### src/rtl/poly_stereo_mixer_pkg.sv
// Shared constants for the stereo mixer: pan codes, FSM state encoding and
// the accumulator sizing rule.
package poly_stereo_mixer_pkg;

  localparam logic [1:0] PAN_CENTER = 2'd0;
  localparam logic [1:0] PAN_LEFT   = 2'd1;
  localparam logic [1:0] PAN_RIGHT  = 2'd2;
  localparam logic [1:0] PAN_MUTE   = 2'd3;

  typedef enum logic [1:0] {
    ST_IDLE  = 2'd0,
    ST_ACCUM = 2'd1,
    ST_SCALE = 2'd2
  } state_t;

  // Wide enough that summing every voice at full scale cannot wrap.
  function automatic int acc_width(input int in_w, input int num_voices);
    return in_w + $clog2(num_voices) + 1;
  endfunction

endpackage

### src/rtl/poly_stereo_mixer_sat_shift.sv
// Combinational arithmetic right shift followed by saturation from the
// accumulator width down to the output width, flagging any clamp.
module sat_shift #(
  parameter int ACC_W = 19,
  parameter int OUT_W = 16
) (
  input  logic signed [ACC_W-1:0] i_acc,
  input  logic        [1:0]       i_shift,
  output logic signed [OUT_W-1:0] o_sample,
  output logic                    o_clipped
);

  // OUT_W may exceed ACC_W for a single voice, so compare in a width that
  // holds both ranges plus a sign bit.
  localparam int EXT_W = ((ACC_W > OUT_W) ? ACC_W : OUT_W) + 1;

  localparam logic signed [EXT_W-1:0] SAT_MAX =
    {{(EXT_W-OUT_W+1){1'b0}}, {(OUT_W-1){1'b1}}};
  localparam logic signed [EXT_W-1:0] SAT_MIN =
    {{(EXT_W-OUT_W+1){1'b1}}, {(OUT_W-1){1'b0}}};

  logic signed [EXT_W-1:0] w_ext;
  logic signed [EXT_W-1:0] w_shifted;

  assign w_ext     = {{(EXT_W-ACC_W){i_acc[ACC_W-1]}}, i_acc};
  assign w_shifted = w_ext >>> i_shift;

  always_comb begin
    o_sample  = w_shifted[OUT_W-1:0];
    o_clipped = 1'b0;
    if (w_shifted > SAT_MAX) begin
      o_sample  = SAT_MAX[OUT_W-1:0];
      o_clipped = 1'b1;
    end else if (w_shifted < SAT_MIN) begin
      o_sample  = SAT_MIN[OUT_W-1:0];
      o_clipped = 1'b1;
    end
  end

endmodule

### src/rtl/poly_stereo_mixer.sv
// Time-multiplexed stereo mixer: snapshots all voices on start, accumulates
// one voice per cycle under pan control, then shifts, saturates and strobes done.
module poly_stereo_mixer
  import poly_stereo_mixer_pkg::*;
#(
  parameter int NUM_VOICES = 3,
  parameter int IN_W       = 16,
  parameter int OUT_W      = 16
) (
  input  logic                         clk,
  input  logic                         reset,
  input  logic                         start,
  input  logic [NUM_VOICES*IN_W-1:0]   voice_samples,
  input  logic [2*NUM_VOICES-1:0]      voice_pan,
  input  logic [1:0]                   master_shift,
  input  logic                         clip_clear,
  output logic                         busy,
  output logic                         done,
  output logic signed [OUT_W-1:0]      sample_left,
  output logic signed [OUT_W-1:0]      sample_right,
  output logic                         clip,
  output logic                         overrun
);

  localparam int ACC_W = acc_width(IN_W, NUM_VOICES);
  localparam int IDX_W = (NUM_VOICES > 1) ? $clog2(NUM_VOICES) : 1;
  localparam logic [IDX_W-1:0] LAST_IDX = IDX_W'(NUM_VOICES - 1);

  state_t                      r_state;
  logic [IDX_W-1:0]            r_idx;
  logic [NUM_VOICES*IN_W-1:0]  r_samples;
  logic [2*NUM_VOICES-1:0]     r_pans;
  logic signed [ACC_W-1:0]     r_acc_l;
  logic signed [ACC_W-1:0]     r_acc_r;
  logic signed [OUT_W-1:0]     r_left;
  logic signed [OUT_W-1:0]     r_right;
  logic                        r_done;
  logic                        r_clip;
  logic                        r_overrun;

  logic signed [IN_W-1:0]      w_voice;
  logic signed [ACC_W-1:0]     w_voice_ext;
  logic [1:0]                  w_pan;
  logic                        w_add_l;
  logic                        w_add_r;
  logic                        w_busy;
  logic signed [OUT_W-1:0]     w_sat_l;
  logic signed [OUT_W-1:0]     w_sat_r;
  logic                        w_clip_l;
  logic                        w_clip_r;

  assign w_voice     = r_samples[r_idx*IN_W +: IN_W];
  assign w_pan       = r_pans[r_idx*2 +: 2];
  assign w_voice_ext = {{(ACC_W-IN_W){w_voice[IN_W-1]}}, w_voice};
  assign w_add_l     = (w_pan == PAN_CENTER) || (w_pan == PAN_LEFT);
  assign w_add_r     = (w_pan == PAN_CENTER) || (w_pan == PAN_RIGHT);
  assign w_busy      = (r_state != ST_IDLE);

  sat_shift #(.ACC_W(ACC_W), .OUT_W(OUT_W)) u_sat_l (
    .i_acc     (r_acc_l),
    .i_shift   (master_shift),
    .o_sample  (w_sat_l),
    .o_clipped (w_clip_l)
  );

  sat_shift #(.ACC_W(ACC_W), .OUT_W(OUT_W)) u_sat_r (
    .i_acc     (r_acc_r),
    .i_shift   (master_shift),
    .o_sample  (w_sat_r),
    .o_clipped (w_clip_r)
  );

  always_ff @(posedge clk) begin
    if (reset) begin
      r_state   <= ST_IDLE;
      r_idx     <= '0;
      r_samples <= '0;
      r_pans    <= '0;
      r_acc_l   <= '0;
      r_acc_r   <= '0;
      r_left    <= '0;
      r_right   <= '0;
      r_done    <= 1'b0;
      r_clip    <= 1'b0;
      r_overrun <= 1'b0;
    end else begin
      r_done <= 1'b0;
      case (r_state)
        ST_IDLE: begin
          if (start) begin
            r_samples <= voice_samples;
            r_pans    <= voice_pan;
            r_acc_l   <= '0;
            r_acc_r   <= '0;
            r_idx     <= '0;
            r_state   <= ST_ACCUM;
          end
        end
        ST_ACCUM: begin
          if (w_add_l) r_acc_l <= r_acc_l + w_voice_ext;
          if (w_add_r) r_acc_r <= r_acc_r + w_voice_ext;
          if (r_idx == LAST_IDX) r_state <= ST_SCALE;
          else                   r_idx   <= r_idx + 1'b1;
        end
        ST_SCALE: begin
          r_left  <= w_sat_l;
          r_right <= w_sat_r;
          r_done  <= 1'b1;
          r_state <= ST_IDLE;
        end
        default: r_state <= ST_IDLE;
      endcase

      // Clear wins over a same-cycle set on both sticky flags.
      if (clip_clear)
        r_clip <= 1'b0;
      else if ((r_state == ST_SCALE) && (w_clip_l || w_clip_r))
        r_clip <= 1'b1;

      if (clip_clear)
        r_overrun <= 1'b0;
      else if (start && w_busy)
        r_overrun <= 1'b1;
    end
  end

  assign busy         = w_busy;
  assign done         = r_done;
  assign sample_left  = r_left;
  assign sample_right = r_right;
  assign clip         = r_clip;
  assign overrun      = r_overrun;

endmodule

### config.mk
export PLATFORM = ihp-sg13g2
export DESIGN_NAME = poly_stereo_mixer
export DESIGN_NICKNAME = d
export VERILOG_FILES = /design/src/rtl/poly_stereo_mixer_pkg.sv /design/src/rtl/poly_stereo_mixer_sat_shift.sv /design/src/rtl/poly_stereo_mixer.sv
export SDC_FILE = /design/constraint.sdc
export NUM_CORES = 1
export LEC_CHECK = 0
export ABC_AREA = 1
export CAP_MARGIN = 20
export CORE_MARGIN = 20
export CORE_UTILIZATION = 61
export CTS_CLUSTER_SIZE = 7
export DETAILED_ROUTE_END_ITERATION = 8
export DONT_BUFFER_PORTS = 1
export PLACE_DENSITY_LB_ADDON = 0.25
export SETUP_SLACK_MARGIN = 0.1
export SYNTH_ARGS = -nofsm -noshare
export SYNTH_HDL_FRONTEND = slang
export SYNTH_SLANG_ARGS = --single-unit
### constraint.sdc
create_clock -name clk -period 2.8 [get_ports clk]
set_clock_uncertainty 0.2 [all_clocks]
set_input_delay 0.14 -clock clk [delete_from_list [all_inputs] [get_ports clk]]
set_output_delay 0.14 -clock clk [all_outputs]
set_load 0.005 [all_outputs]
==> results.txt <==
Overflow after GRT - 0
Metal3 WL post-DR - 14.6 mm
Initial antenna violation count - 0
Unrepaired setup endpoints after global routing - true
CTS H-Tree Depth - 5
Final min period - 2980 ps
Mapped Cells - 1120
Die Area - 0.0382 mm²
Worst-Margin Slew - 404 ps
Vias/cell - 6.19
Wire per inst - 25.4 µm
Worst hold path type - primary input to register
Static leakage - 431 nW
FP Rows - 40
Diodes inserted - 0
Final WS setup - -185 ps
CP max-delay cell - dfrbpq_2
Final worst path period share - 1.07
N_taps - 0
Failing checks - max-fanout violations, negative setup slack
Clk buf depth - 3
Layout area overhead - 27.9%
Most common cell after layout, fill and taps aside - nand2_1
CP Capture Type - register
Status - finished, violations left
FMAX - 335 MHz
Post-DP HPWL - 22.3 mm
Gr usage total - 0.112
Crit-path most repeated cell - buf_1
Metal4 WL - 4.05 mm
Pins Over Slew Limit - 0
CP max stage delay - 230 ps
Setup-failing EPs final - 4
Hold slack final - 22.3 ps
Commonest cells after routing, fill and taps aside - nand2_1 (208), a21oi_1 (177), buf_1 (170), o21ai_1 (155), inv_1 (141)
Pwr Total - 5.87 mW
Rel. slew slack - 0.839
Clock Latency Late Sink - 380 ps
Placed Area - 0.0155 mm²
Net count, final - 1531
Share of the synthesized area in the top cell type - 0.435
Die X - 196 µm
First-pass GRT wire length - 50.5 mm
Post-synth cell types - 31
Via count - 9118
Compound-Gate Fraction of Synth Area - 0.227
Largest cells by area after synthesis - dfrbpq_1 (43%), a21oi_1 (11%), nand2_1 (10%)
CP Max Fanout - 5
CTS Root Buffer Type - buf_8
Yosys warnings - 1
Final Hold Fails - 0
Avg Cell Area, Syn - 13.2 µm²
Clock sinks - 131
WL Metal2 - 18.7 mm
Main combinational cell family by area after synthesis - compound AO/OA/AOI/OAI gates
#FFs+latches synth - 131
End-of-flow core utilization - 0.805
Max-fanout violation count - 1
Post-route cell area - 0.0189 mm²
Ratio of cells with drive above 1 in the final layout - 0.0618
Synth Cell Area - 0.0148 mm²
CORE AREA - 0.0234 mm²
Antenna Nets Post-Route - 0
Crit Path Category - register to register
# port buffers - 0
IO Pins - 96
Highest Signal Layer - Metal5
Mux cell area share after synthesis - 0.00615
DRT Wirelength - 37.4 mm
XOR/XNOR Fraction of Synth Area - 0.00984
Post-synth top area cell - dfrbpq_1
TNS Setup - -223 ps
Arr. time, crit path - 3020 ps
Seq/Total Area, Yosys - 0.435
CTS tree - done
GP Congestion - 0.579
Synth Flop Type - dfrbpq_1
Max Cap Viol - 0
Largest net degree at the start of global routing - 72
Die Ht - 196 µm
Number of global-route vias before repair - 7708
WP data required - 2840 ps
Worst vdd ir - 6290 µV
DRT iter0 DRCs - 739
Initial Util - 0.630
Num CTS Buffers - 49
Pwr Density - 311 mW/mm²
DRT Pass-1 Iters - 5
Worst Setup Start Kind - register
Residual DRC - 0
Clock-pin slew on the worst setup and hold paths - 20 ps
FF-to-FF setup slack - -180 ps
Post-synthesis simple-gate area fraction - 0.224
-- path summary, 6_finish.rpt --
kind                              startpoint                         end  cells after the start
setup / recovery       r_idx[1]$_SDFFE_PP0P_     r_acc_r[2]$_SDFFE_PP0P_                     29
hold / removal               master_shift[1]           clip$_SDFFE_PP0P_                      5
setup reg to reg       r_idx[1]$_SDFFE_PP0P_     r_acc_r[2]$_SDFFE_PP0P_                     29
hold reg to reg   r_samples[35]$_SDFFE_PP0P_  r_samples[35]$_SDFFE_PP0P_                      2
-- cells in the mapped netlist (3+ instances only) --
cell type and instances:
a21o_1 14, a21oi_1 181, a21oi_2 5, a22oi_1 3
and2_1 4, buf_1 56, buf_8 6, dfrbpq_1 131
inv_1 138, mux2_1 5, nand2_1 210, nand2_2 14
nand2b_1 30, nand3_1 41, nand3b_1 21, nand4_1 3
nor2_1 75, nor2b_2 3, o21ai_1 155, xnor2_1 9
-- per-layer routing --
layer / GRT usage / vias to the layer above
Metal1: - / 4334
Metal2: 0.299 / 4133
Metal3: 0.161 / 639
Metal4: 0.00636 / 12
Metal5: 0 / -
-- area by class of cell --
| class | count | area (µm²) |
|---|---|---|
| tie cells | 131 | 951 |
| repair buffers | 234 | 2260 |
| flip-flops and latches | 131 | 6420 |
| clock inverters | 3 | 16.3 |
| fillers | 891 | 4560 |
| inverters | 143 | 806 |
| multi-input cells | 781 | 6920 |
| clock buffers | 49 | 1500 |
-- per-stage QoR --
stage,setup slack [ps],instances
after CTS,111,1361
after floorplan,378,1250
after global routing,-241,1472
after global placement,182,1248
after detailed placement,100,1248
final,-185,1472
-- kinds of logic (layout without fill, tap and decap cells) --
kind of cell,Yosys count,after routing
AOI/OAI and AO/OA,359,359
xor gates and xnor gates,10,10
buffers and inverters,207,429
DFF,131,131
muxes,5,5
other,1,131
and+or+nand+nor,407,407
-- power breakdown --
part           switching (mW)  internal (mW)
sequential             0.0452           2.66
combinational           0.472          0.274
clock                   0.723           1.69
-- critical path, delay by kind of cell (launching register included) --
family	cells	cell delay [ps]
AO/OA/AOI/OAI	1	110
XOR/XNOR	1	130
buffers and inverters	22	1580
flip-flops	1	230
AND/OR/NAND/NOR	5	580
-- repair_timing --
item	CTS	global route
setup endpoints to repair	1	8
endpoints found under the hold margin	130	0
setup buffers	0	85
hold buffers	61	0
pin swaps	0	10
gates resized for setup	1	8
-- state kept, by name, indices dropped and copies added (netlist names) --
register and count:
r_samples 48, r_acc_l 19, r_acc_r 19, sample_left 16, sample_right 16, r_pans 6
r_idx 2, r_state 2, clip 1, done 1, overrun 1
Power figures use the tool's default switching activity.
